==> config.mk <==
export PLATFORM = asap7
export DESIGN_NAME = fifo_drain_arb
export DESIGN_NICKNAME = d
export VERILOG_FILES = /design/src/rtl/fifo_pkg.sv /design/src/rtl/rr_pick.sv /design/src/rtl/fifo_drain_arb.sv
export SDC_FILE = /design/constraint.sdc
export NUM_CORES = 1
export LEC_CHECK = 0
export ABC_CLOCK_PERIOD_IN_PS = 400
export BUFFER_PORTS_ARGS = -buffer_cell BUFx2_ASAP7_75t_R
export CORE_ASPECT_RATIO = 1.4
export CORE_MARGIN = 1
export CORE_UTILIZATION = 45
export CORNER = TC
export DETAILED_ROUTE_END_ITERATION = 7
export PLACE_DENSITY = 0.75
export RECOVER_POWER = 50
export SLEW_MARGIN = 20
export SYNTH_ARGS = -nofsm -noshare
export SYNTH_HDL_FRONTEND = slang
export SYNTH_SLANG_ARGS = --single-unit
==> constraint.sdc <==
# times in ps, capacitances in fF
create_clock -name clk -period 400 [get_ports clk]
set_input_delay 120 -clock clk [delete_from_list [all_inputs] [get_ports clk]]
set_output_delay 120 -clock clk [all_outputs]
set_load 0.5 [all_outputs]
==> src/rtl/fifo_pkg.sv <==
// fifo_pkg: items shared by the FIFO drain arbiter and its round-robin picker.
//   state_t : arbiter FSM states (IDLE -> POP -> WAIT -> SEND -> IDLE)
//   id_w()  : width of a channel index; never narrower than 1 bit, so that a
//             single-channel build still has a real (constant-zero) id port.
package fifo_pkg;

  typedef enum logic [1:0] {
    ST_IDLE = 2'd0,
    ST_POP  = 2'd1,
    ST_WAIT = 2'd2,
    ST_SEND = 2'd3
  } state_t;

  function automatic int id_w(input int n);
    return (n > 1) ? $clog2(n) : 1;
  endfunction

endpackage

==> src/rtl/rr_pick.sv <==
// rr_pick: combinational round-robin search.
//   req     : [N_REQ-1:0] request vector (1 = channel has data)
//   ptr     : [IDW-1:0]   channel with highest priority; must be < N_REQ
//   pick    : [IDW-1:0]   first requesting channel at or above ptr, wrapping
//                         modulo N_REQ (0 when nothing requests)
//   any_req : 1 when at least one request bit is set
module rr_pick
  import fifo_pkg::*;
#(
  parameter int N_REQ = 4,
  parameter int IDW   = id_w(N_REQ)
) (
  input  logic [N_REQ-1:0] req,
  input  logic [IDW-1:0]   ptr,
  output logic [IDW-1:0]   pick,
  output logic             any_req
);

  // One extra bit so ptr + offset cannot overflow before the modulo wrap.
  localparam int SW = IDW + 1;

  logic [IDW-1:0]   cand [N_REQ];
  logic [N_REQ-1:0] hit;

  // cand[gi] is the channel sitting gi places after ptr; hit[gi] says whether
  // it requests. The wrap is a single conditional subtract because ptr < N_REQ.
  for (genvar gi = 0; gi < N_REQ; gi++) begin : g_cand
    logic [SW-1:0] sum;
    assign sum       = {1'b0, ptr} + SW'(gi);
    assign cand[gi]  = (sum >= SW'(N_REQ)) ? IDW'(sum - SW'(N_REQ)) : sum[IDW-1:0];
    assign hit[gi]   = req[cand[gi]];
  end

  assign any_req = |req;

  // Scan from the far end so the smallest offset is written last and wins.
  always_comb begin
    pick = '0;
    for (int i = N_REQ - 1; i >= 0; i--) begin
      if (hit[i]) begin
        pick = cand[i];
      end
    end
  end

endmodule

==> src/rtl/fifo_drain_arb.sv <==
// fifo_drain_arb: drains N_DTPS upstream FIFOs round-robin into one
// valid/ready stream, one word per IDLE->POP->WAIT->SEND pass.
//   clk, rst      : clock; asynchronous active-high reset
//   i_fifo_data   : channel k word at [k*FIFO_WIDTH +: FIFO_WIDTH], valid the
//                   cycle after o_pop[k]
//   i_fifo_empty  : per-channel empty flags (sampled only in IDLE)
//   o_pop         : per-channel pop strobe, one-hot during POP, else zero
//   o_data, o_id  : merged word and its source channel
//   o_valid       : high throughout SEND
//   i_ready       : consumer accepts the word (only meaningful in SEND)
//   o_count       : words delivered, saturating at all-ones
module fifo_drain_arb
  import fifo_pkg::*;
#(
  parameter int N_DTPS     = 4,
  parameter int FIFO_WIDTH = 16,
  parameter int CNT_W      = 16
) (
  input  logic                         clk,
  input  logic                         rst,
  input  logic [N_DTPS*FIFO_WIDTH-1:0] i_fifo_data,
  input  logic [N_DTPS-1:0]            i_fifo_empty,
  output logic [N_DTPS-1:0]            o_pop,
  output logic [FIFO_WIDTH-1:0]        o_data,
  output logic [id_w(N_DTPS)-1:0]      o_id,
  output logic                         o_valid,
  input  logic                         i_ready,
  output logic [CNT_W-1:0]             o_count
);

  localparam int             IDW     = id_w(N_DTPS);
  localparam logic [IDW-1:0] LAST_ID = IDW'(N_DTPS - 1);

  state_t                  state_reg, state_next;
  logic [IDW-1:0]          grant_reg, grant_next;
  logic [IDW-1:0]          rr_ptr_reg, rr_ptr_next;
  logic [IDW-1:0]          id_reg, id_next;
  logic [FIFO_WIDTH-1:0]   data_reg, data_next;
  logic [CNT_W-1:0]        count_reg, count_next;

  logic [FIFO_WIDTH-1:0]   chan_data [N_DTPS];
  logic [N_DTPS-1:0]       req_vec;
  logic [IDW-1:0]          pick;
  logic                    any_req;

  assign req_vec = ~i_fifo_empty;

  for (genvar gi = 0; gi < N_DTPS; gi++) begin : g_chan
    assign chan_data[gi] = i_fifo_data[gi*FIFO_WIDTH +: FIFO_WIDTH];
    assign o_pop[gi]     = (state_reg == ST_POP) && (grant_reg == IDW'(gi));
  end

  rr_pick #(
    .N_REQ (N_DTPS),
    .IDW   (IDW)
  ) u_rr_pick (
    .req     (req_vec),
    .ptr     (rr_ptr_reg),
    .pick    (pick),
    .any_req (any_req)
  );

  always_ff @(posedge clk or posedge rst) begin
    if (rst) begin
      state_reg  <= ST_IDLE;
      grant_reg  <= '0;
      rr_ptr_reg <= '0;
      id_reg     <= '0;
      data_reg   <= '0;
      count_reg  <= '0;
    end else begin
      state_reg  <= state_next;
      grant_reg  <= grant_next;
      rr_ptr_reg <= rr_ptr_next;
      id_reg     <= id_next;
      data_reg   <= data_next;
      count_reg  <= count_next;
    end
  end

  always_comb begin
    state_next  = state_reg;
    grant_next  = grant_reg;
    rr_ptr_next = rr_ptr_reg;
    id_next     = id_reg;
    data_next   = data_reg;
    count_next  = count_reg;

    case (state_reg)
      ST_IDLE: begin
        if (any_req) begin
          grant_next = pick;
          state_next = ST_POP;
        end
      end
      ST_POP: begin
        state_next = ST_WAIT;
      end
      ST_WAIT: begin
        // Upstream data for the granted channel is valid in this cycle.
        data_next  = chan_data[grant_reg];
        id_next    = grant_reg;
        state_next = ST_SEND;
      end
      ST_SEND: begin
        if (i_ready) begin
          rr_ptr_next = (grant_reg == LAST_ID) ? '0 : grant_reg + IDW'(1);
          if (count_reg != '1) begin
            count_next = count_reg + CNT_W'(1);
          end
          state_next = ST_IDLE;
        end
      end
      default: begin
        state_next = ST_IDLE;
      end
    endcase
  end

  assign o_valid = (state_reg == ST_SEND);
  assign o_data  = data_reg;
  assign o_id    = id_reg;
  assign o_count = count_reg;

endmodule

==> summary.txt, run 1 <==
async set-reset flop share out of synthesis - 100.0%
Synth Flop Type - DFFASRHQNx1
H-tree levels - 2
fillers - 463
CTS Hold Buffers Added - 0
post-synthesis cell count - 266
worst skew pair latency - 54 ps
area grow syn2layout - 33.65%
worst reg-to-reg setup slack - 109 ps
crit path buf inv count - 2
family with the most delay on the worst path - flip-flops
Synth area leaders - DFFASRHQNx1, AO21x1, AO222x2
# setup viols final - 0
Critical Path Max Stage Delay - 81 ps
Sum Neg Setup Slack - 0 ps
GPL Wtd Cong - 0.5831
# clock sinks - 40
count leader, synth - INVx1
status - completed
Post-Route WL - 860 µm
CP endpoint kind - output pin
hold endpoint - o_count[15]
post-CTS sizing - 0
worst r2r dst - o_count[10]
Reg power frac - 33.7%
Worst Path Max Fanout - 16
CTS tree - built
sequential-to-total area share from yosys stat - 41.87%
final cycle utilization of the critical path - 92.59%
drt initial violations - 80
critical path required time - 280 ps
cell area after layout - 48.41 µm²
post-layout min period - 370.4 ps
fmax - 2.700 GHz
first-pass GRT wire length - 1.331 mm
Post-CTS Setup Inserts - 0
wire per inst - 1.741 µm
Num CTS Buffers - 5
post-synth top area share - 41.87%
Pleak - 33.04 nW
Mean Syn Cell Area - 0.1362 µm²
hold path depth - 1
Setup crit start kind - flip-flop
DRC errors left - 0
FF-to-FF path depth - 4
max_slew headroom - 43.87%
Reg2Reg Launch Point - o_count[0]
largest net degree at the start of global routing - 41
# IOs - 110
hold crit path type - flip-flop to flip-flop
Crit Path Category - flip-flop to output pin
RSZ-0062 raised after global routing - false
Setup Skew - 5.405 ps
fin. max-slew vios - 0
slowest cell on the critical path - DFFASRHQNx1
area leader, netlist - DFFASRHQNx1
I/O Buffers - 109
YS warnings - 1
Clock transition at path regs - 35 ps
hpwl dp - 685.8 µm
Mapped Area - 36.22 µm²
Hold Worst Slack - 68.03 ps
ANT cells - 0
remaining global-route overflow - 0
non-filler instance count after layout - 494
sw power - 0.2455 mW
DR vias/cell - 6.134
Root Driver - BUFx2
Internal Power - 0.4080 mW
die footprint - 120.9 µm²
share of power burned in the clock network - 10.1%
Max Cap Viol - 0
die height - 12.62 µm
Initial Util - 45.82%
Final Hold Vio Count - 0
layout cell share with drive strength beyond 1 - 45.19%
worst path cell trace - INVx1 > AND2x2 > AND3x1 > BUFx2
chip width - 9.582 µm
worst hold start - o_count[15]
clock buffer depth - 2
Critical Path AT - 250 ps
nets - 487
Comb pwr share - 56.2%
core area - 79.04 µm²
placed insts - 486
total vias in the final route - 3030
list of most frequent post-synthesis cells - INVx1, DFFASRHQNx1, AO21x1
VDD IR max - 3.032 mV
number of global-route vias before repair - 2880
Antenna Violating Nets Remaining - 0
DP Area - 47.69 µm²
Yosys cell types - 28
Site Rows - 39
#FFs+latches synth - 40
DR pass1 iterations - 3
Pwr per Cell Area - 13500 nW/µm²
Net Sw Frac - 37.57%
Global Route Usage Sum - 8.639%
actual slew at the worst max-slew pin - 179.6 ps
==> worst max path at each step <==
stage | startpoint | end | slack [ps] | cells after the start
2_1_floorplan | grant_reg[0] | o_pop[1] | 80 | 4
3_3_place_gp | grant_reg[0] | o_pop[1] | 81 | 4
3_5_place_dp | grant_reg[0] | o_pop[1] | 78 | 4
4_1_cts | grant_reg[0] | o_pop[1] | 11 | 4
5_1_grt | grant_reg[0] | o_pop[1] | 16 | 4
6_report | grant_reg[0] | o_pop[1] | 30 | 4
==> power by group through the flow <==
stage | logic [mW] | registers (mW) | clock network, mW
4_1_cts | 0.367 | 0.223 | 0.0675
6_report | 0.368 | 0.220 | 0.0660
3_3_place_gp | 0.363 | 0.225 | 0
2_1_floorplan | 0.286 | 0.220 | 0
5_1_grt | 0.387 | 0.224 | 0.0703
3_5_place_dp | 0.366 | 0.227 | 0
==> cells in the final DEF (no fill, tap or decap), drive strengths merged <==
| master | Yosys | layout |
|---|---|---|
| AND4 | 3 | 3 |
| AO31 | 1 | 1 |
| OR2 | 2 | 2 |
| OR5 | 3 | 3 |
| OA21 | 8 | 8 |
| AO21 | 37 | 37 |
| OR4 | 7 | 7 |
| NOR2 | 23 | 23 |
| TIEHI | 1 | 40 |
| AOI22 | 1 | 1 |
| XNOR2 | 13 | 13 |
| NOR3 | 1 | 1 |
| AO222 | 15 | 15 |
| INV | 47 | 47 |
| AND2 | 22 | 22 |
| OR3 | 10 | 10 |
| AOI21 | 3 | 3 |
| NAND2 | 5 | 5 |
| OA22 | 2 | 2 |
| OA211 | 6 | 6 |
| OAI21 | 3 | 3 |
| DFFASRHQN | 40 | 40 |
| BUF | 11 | 122 |
| AND3 | 2 | 2 |
==> per-layer routing <==
metal  global-route usage (%)  share of wire, %  vias to the layer above  wire, µm
M2                      17.46                31                     1568       266
M5                      4.801               7.8                        0        67
M7                          0                 0                        -         0
M3                      16.78                48                      227       415
M4                      3.718                13                       70       110
M1                          -                 -                     1165         -
M6                          0                 0                        0         0
==> worst reg2reg max path, delay by kind of cell (launching register included) <==
| family | cells | stage delay [ps] |
|---|---|---|
| XOR/XNOR | 1 | 31 |
| flip-flops | 1 | 79 |
| AND/OR/NAND/NOR | 3 | 167 |
==> kinds of logic after synthesis <==
family                 Yosys count  share of synthesized area [%]
buffers and inverters           58                          8.132
other                            1                         0.1208
AO/OA/AOI/OAI                   76                          24.15
AND/OR/NAND/NOR                 78                          19.85
flip-flops                      40                          41.87
XOR/XNOR                        13                          5.878
==> layout make-up <==
class                      count  area [µm²]  share of cell area (%)
inverter                      47       2.056                   4.247
timing repair buffer         115       8.442                   17.44
sequential                    40       15.16                   31.33
tie                           40       1.750                   3.614
multi-input combinational    167       18.01                   37.20
tap                           78       2.274                   4.699
clock buffer                   7      0.7144                   1.476
==> metrics by stage <==
stage | util (%) | setup slack (ps) | total power, mW
finish | 61.24 | 29.63 | 0.6536
global route | 61.24 | 15.71 | 0.6810
CTS | 61.24 | 11.46 | 0.6574
detailed placement | 60.34 | 77.90 | 0.5924
global placement | 60.34 | 81.05 | 0.5888
floorplan | - | 80.31 | 0.5063
Note: power is estimated with default switching activity, not from simulation.
==> run 2, diff against run 1 <==
- CELL_PAD_IN_SITES_DETAIL_PLACEMENT: default -> 1
- CELL_PAD_IN_SITES_GLOBAL_PLACEMENT: default -> 1
- CORE_UTILIZATION: 45 -> 41
- PLACE_DENSITY: 0.75 -> default
- PLACE_DENSITY_LB_ADDON: default -> 0.1
==> run 2 against run 1 <==
Combinational power decreased by 1%. Routed wire length increased by 5.3%. Die area increased by 7.9%. Via count grew 0.50%. First-iteration DRC count shrank 39%. Clock skew down 1.9 ps. Sequential power about the same. Setup slack got worse by 14 ps. Clock-buffer cell count is the same.
==> summary.txt, run 2 (synthesis gave the netlist of run 1 again) <==
status - completed
Critical Path AT - 264 ps
post-CTS sizing - 0
max_slew headroom - 44.47%
number of global-route vias before repair - 3148
final cycle utilization of the critical path - 96.06%
Post-CTS Setup Inserts - 0
DR pass1 iterations - 4
fmax - 2.603 GHz
# clock sinks - 40
Root Driver - BUFx4
die footprint - 130.5 µm²
H-tree levels - 2
# IOs - 110
hold crit path type - flip-flop to flip-flop
Site Rows - 40
RSZ-0062 raised after global routing - false
total power - 0.6641 mW
Antenna Violating Nets Remaining - 0
die height - 13.12 µm
drt initial violations - 49
first-pass GRT wire length - 1.439 mm
I/O Buffers - 109
Worst Path Max Fanout - 16
Num CTS Buffers - 5
Initial Util - 42.53%
area grow syn2layout - 33.94%
DRC errors left - 0
DR WL M3 - 441 µm
Final Hold Vio Count - 0
final core utilization - 56.97%
most frequent cells in the layout - BUFx2, INVx1, DFFASRHQNx1, TIEHIx1, AO21x1
CTS Hold Buffers Added - 0
crit path buf inv count - 2
worst path cell trace - INVx1 > AND2x2 > AND3x1 > BUFx2
slowest cell on the critical path - DFFASRHQNx1
worst skew pair latency - 57 ps
critical path required time - 280 ps
Post-Route WL - 906 µm
actual slew at the worst max-slew pin - 177.7 ps
core area - 85.15 µm²
Critical Path Max Stage Delay - 88 ps
Pwr per Cell Area - 13690 nW/µm²
Global Route Usage Sum - 8.559%
commonest non-fill, non-tap cell in the layout - BUFx2
total vias in the final route - 3045
WL M2 - 316 µm
VDD IR max - 3.978 mV
post-layout min period - 384.2 ps
family with the most delay on the worst path - flip-flops
largest net degree at the start of global routing - 41
CTS tree - built
Sum Neg Setup Slack - 0 ps
DR vias/cell - 6.139
Clock transition at path regs - 25 ps
fin. max-slew vios - 0
wire per inst - 1.827 µm
GPL Wtd Cong - 0.5182
Setup Skew - 3.549 ps
nets - 486
worst reg-to-reg setup slack - 108 ps
ANT cells - 0
Setup crit start kind - flip-flop
Pleak - 33.13 nW
remaining global-route overflow - 0
M4 wire length - 80 µm
CP endpoint kind - output pin
hpwl dp - 705.5 µm
Max Cap Viol - 0
Crit Path Category - flip-flop to output pin
clock buffer depth - 2
# setup viols final - 0
layout cell share with drive strength beyond 1 - 45.19%
chip width - 9.943 µm
==> run 2: final cells by class <==
type | instances | area [µm²]
fillers | 673 | 36.64
repair buffers | 114 | 8.340
tie cells | 40 | 1.750
clock buffers | 7 | 0.7873
flip-flops and latches | 40 | 15.16
well taps | 80 | 2.333
clock inverters | 1 | 0.07290
inverters | 47 | 2.056
multi-input cells | 167 | 18.01
==> run 2: through the flow <==
step                      instance area, µm²  setup slack, ps  hold slack [ps]  instances
after floorplan                        37.92            80.31            65.33        305
after CTS                              48.61            13.33            69.13        496
after global routing                   48.51            1.906            71.17        496
after detailed placement               47.75            79.14            69.85        488
final                                  48.51            15.76            68.98        496
after global placement                 47.75            81.76            69.67        488
==> run 2: power breakdown <==
group          leakage, nW  total, mW  internal [mW]  switching [mW]
Clock                 1.05     0.0772         0.0366          0.0406
Combinational         25.2      0.364          0.200           0.164
Sequential            6.83      0.223          0.177          0.0456
Total                 33.1      0.664          0.413           0.251
==> run 2: path summary, 6_finish.rpt <==
kind / from / to / cells after the start
worst max-delay path: grant_reg[0] / o_pop[1] / 4
worst min-delay path: o_count[15] / o_count[15] / 1
worst max register to register: o_count[4] / o_count[10] / 4
worst min register to register: o_count[15] / o_count[15] / 1
max in group asynchronous: rst / o_count[14] / 3
min in group asynchronous: rst / o_count[4] / 3
==> run 2: worst register-to-register path, stage delays in order (launching register included) <==
cell,delay (ps)
DFFASRHQNx1,78
OR3x1,40
OR4x1,69
OR5x1,58
XNOR2x2,31
==> run 2: per-layer routing <==
| metal | track usage, % | share of wire (%) | vias to the layer above |
|---|---|---|---|
| M5 | 4.543 | 7.4 | 2 |
| M2 | 17.04 | 35 | 1618 |
| M7 | 0 | 0 | - |
| M3 | 17.67 | 49 | 191 |
| M4 | 2.624 | 8.8 | 71 |
| M1 | - | - | 1163 |
| M6 | 0 | 0 | 0 |
==> run 3, diff against run 2 <==
- REMOVE_ABC_BUFFERS: default -> 1
==> run 3 against run 2 <==
Largest cell class unchanged. Final area barely moved. Clock power barely moved. Setup slack improved by 4.7 ps. Maximum frequency rose by 1.2%. Critical path type unchanged. Final cell count fell by 0.20%. Global-route usage rose by 0.47 points. Via count fell by 0.72%. Combinational power barely moved.
==> summary.txt, run 3 (synthesis gave the netlist of run 1 again) <==
H-tree levels - 2
max_slew headroom - 44.28%
CTS tree - built
ANT cells - 0
Crit Path Category - flip-flop to output pin
worst r2r dst - o_count[10]
Setup crit start kind - flip-flop
fillers - 689
Initial Util - 42.53%
final cycle utilization of the critical path - 94.89%
Critical Path AT - 260 ps
number of global-route vias before repair - 3201
hpwl dp - 726.7 µm
CTS Hold Buffers Added - 0
CP endpoint kind - output pin
total vias in the final route - 3023
post-CTS sizing - 0
Pwr per Cell Area - 13740 nW/µm²
hold path depth - 1
drt initial violations - 49
wire per inst - 1.895 µm
Setup Skew - 3.211 ps
Clock transition at path regs - 23 ps
Max Cap Viol - 0
most frequent cells in the layout - BUFx2, INVx1, DFFASRHQNx1, TIEHIx1, AO21x1
DR pass1 iterations - 3
Final Hold Vio Count - 0
RSZ-0062 raised after global routing - false
Site Rows - 40
DRC errors left - 0
placed insts - 488
layout cell share with drive strength beyond 1 - 45.30%
final worst slack - 20.45 ps
VDD IR max - 3.407 mV
worst skew pair latency - 56 ps
clock buffer depth - 2
actual slew at the worst max-slew pin - 178.3 ps
Root Driver - BUFx4
Sum Neg Setup Slack - 0 ps
DR vias/cell - 6.107
Post-Route WL - 938 µm
hold endpoint - o_count[15]
Reg2Reg Launch Point - o_count[1]
# setup viols final - 0
chip width - 9.943 µm
fmax - 2.635 GHz
# clock sinks - 40
remaining global-route overflow - 0
# IOs - 110
largest net degree at the start of global routing - 41
area grow syn2layout - 34.06%
nets - 486
Place WS - 84.19 ps
critical path required time - 280 ps
fin. max-slew vios - 0
Global Route Usage Sum - 9.033%
Num CTS Buffers - 5
Worst Path Max Fanout - 18
first-pass GRT wire length - 1.523 mm
die height - 13.12 µm
GPL Wtd Cong - 0.5428
post-layout min period - 379.5 ps
worst hold start - o_count[15]
commonest non-fill, non-tap cell in the layout - BUFx2
non-filler instance count after layout - 495
core area - 85.15 µm²
Pleak - 33.16 nW
die footprint - 130.5 µm²
I/O Buffers - 109
status - completed
hold crit path type - flip-flop to flip-flop
Antenna Violating Nets Remaining - 0
Post-CTS Setup Inserts - 0
worst reg-to-reg setup slack - 108 ps
FF-to-FF path depth - 4
==> run 3: how the worst max path moves through the flow <==
stage | startpoint | endpoint | cells past startpoint
2_1_floorplan | grant_reg[0] | o_pop[1] | 3
3_3_place_gp | grant_reg[0] | o_pop[3] | 4
3_5_place_dp | grant_reg[0] | o_pop[1] | 4
4_1_cts | grant_reg[0] | o_pop[3] | 4
5_1_grt | grant_reg[0] | o_pop[3] | 4
6_report | grant_reg[0] | o_pop[3] | 4
==> run 3: worst max-delay path, stage by stage, from the launching register on <==
cell and delay, ps:
DFFASRHQNx1 84, BUFx3 45, OR4x1 43, INVx1 10, BUFx2 18
==> run 3: area by class of cell <==
type	instances	area, µm²	area share, %
Timing Repair Buffer	114	8.325	17.15
Multi-Input combinational cell	167	18.06	37.21
Sequential cell	40	15.16	31.23
Inverter	47	2.056	4.234
Tie cell	40	1.750	3.604
Clock buffer	7	0.8602	1.772
Tap cell	80	2.333	4.805
==> run 3: metal layers <==
metal / wire, µm / global-route usage [%] / vias to the layer above
M6: 0 / 0 / 0
M2: 327 / 18.19 / 1614
M1: - / - / 1164
M7: 0 / 0 / -
M3: 470 / 18.87 / 181
M5: 66 / 4.480 / 0
M4: 74 / 2.562 / 64
==> run 3: stage by stage <==
stage | hold WS, ps | util [%] | power, mW | area (µm²)
floorplan | 65.33 | - | 0.4918 | 37.03
detailed placement | 70.92 | 56.08 | 0.5969 | 47.75
finish | 70.00 | 57.02 | 0.6672 | 48.55
CTS | 70.33 | 57.09 | 0.6748 | 48.61
global route | 71.76 | 57.02 | 0.6980 | 48.55
global placement | 69.82 | 56.08 | 0.5913 | 47.75
==> run 3: power by group <==
group          switching [mW]  leakage, nW  total (mW)  internal, mW
clock                  0.0376         1.07      0.0769        0.0393
combinational           0.167         25.3       0.366         0.200
sequential             0.0466         6.83       0.224         0.177
total                   0.251         33.2       0.667         0.416
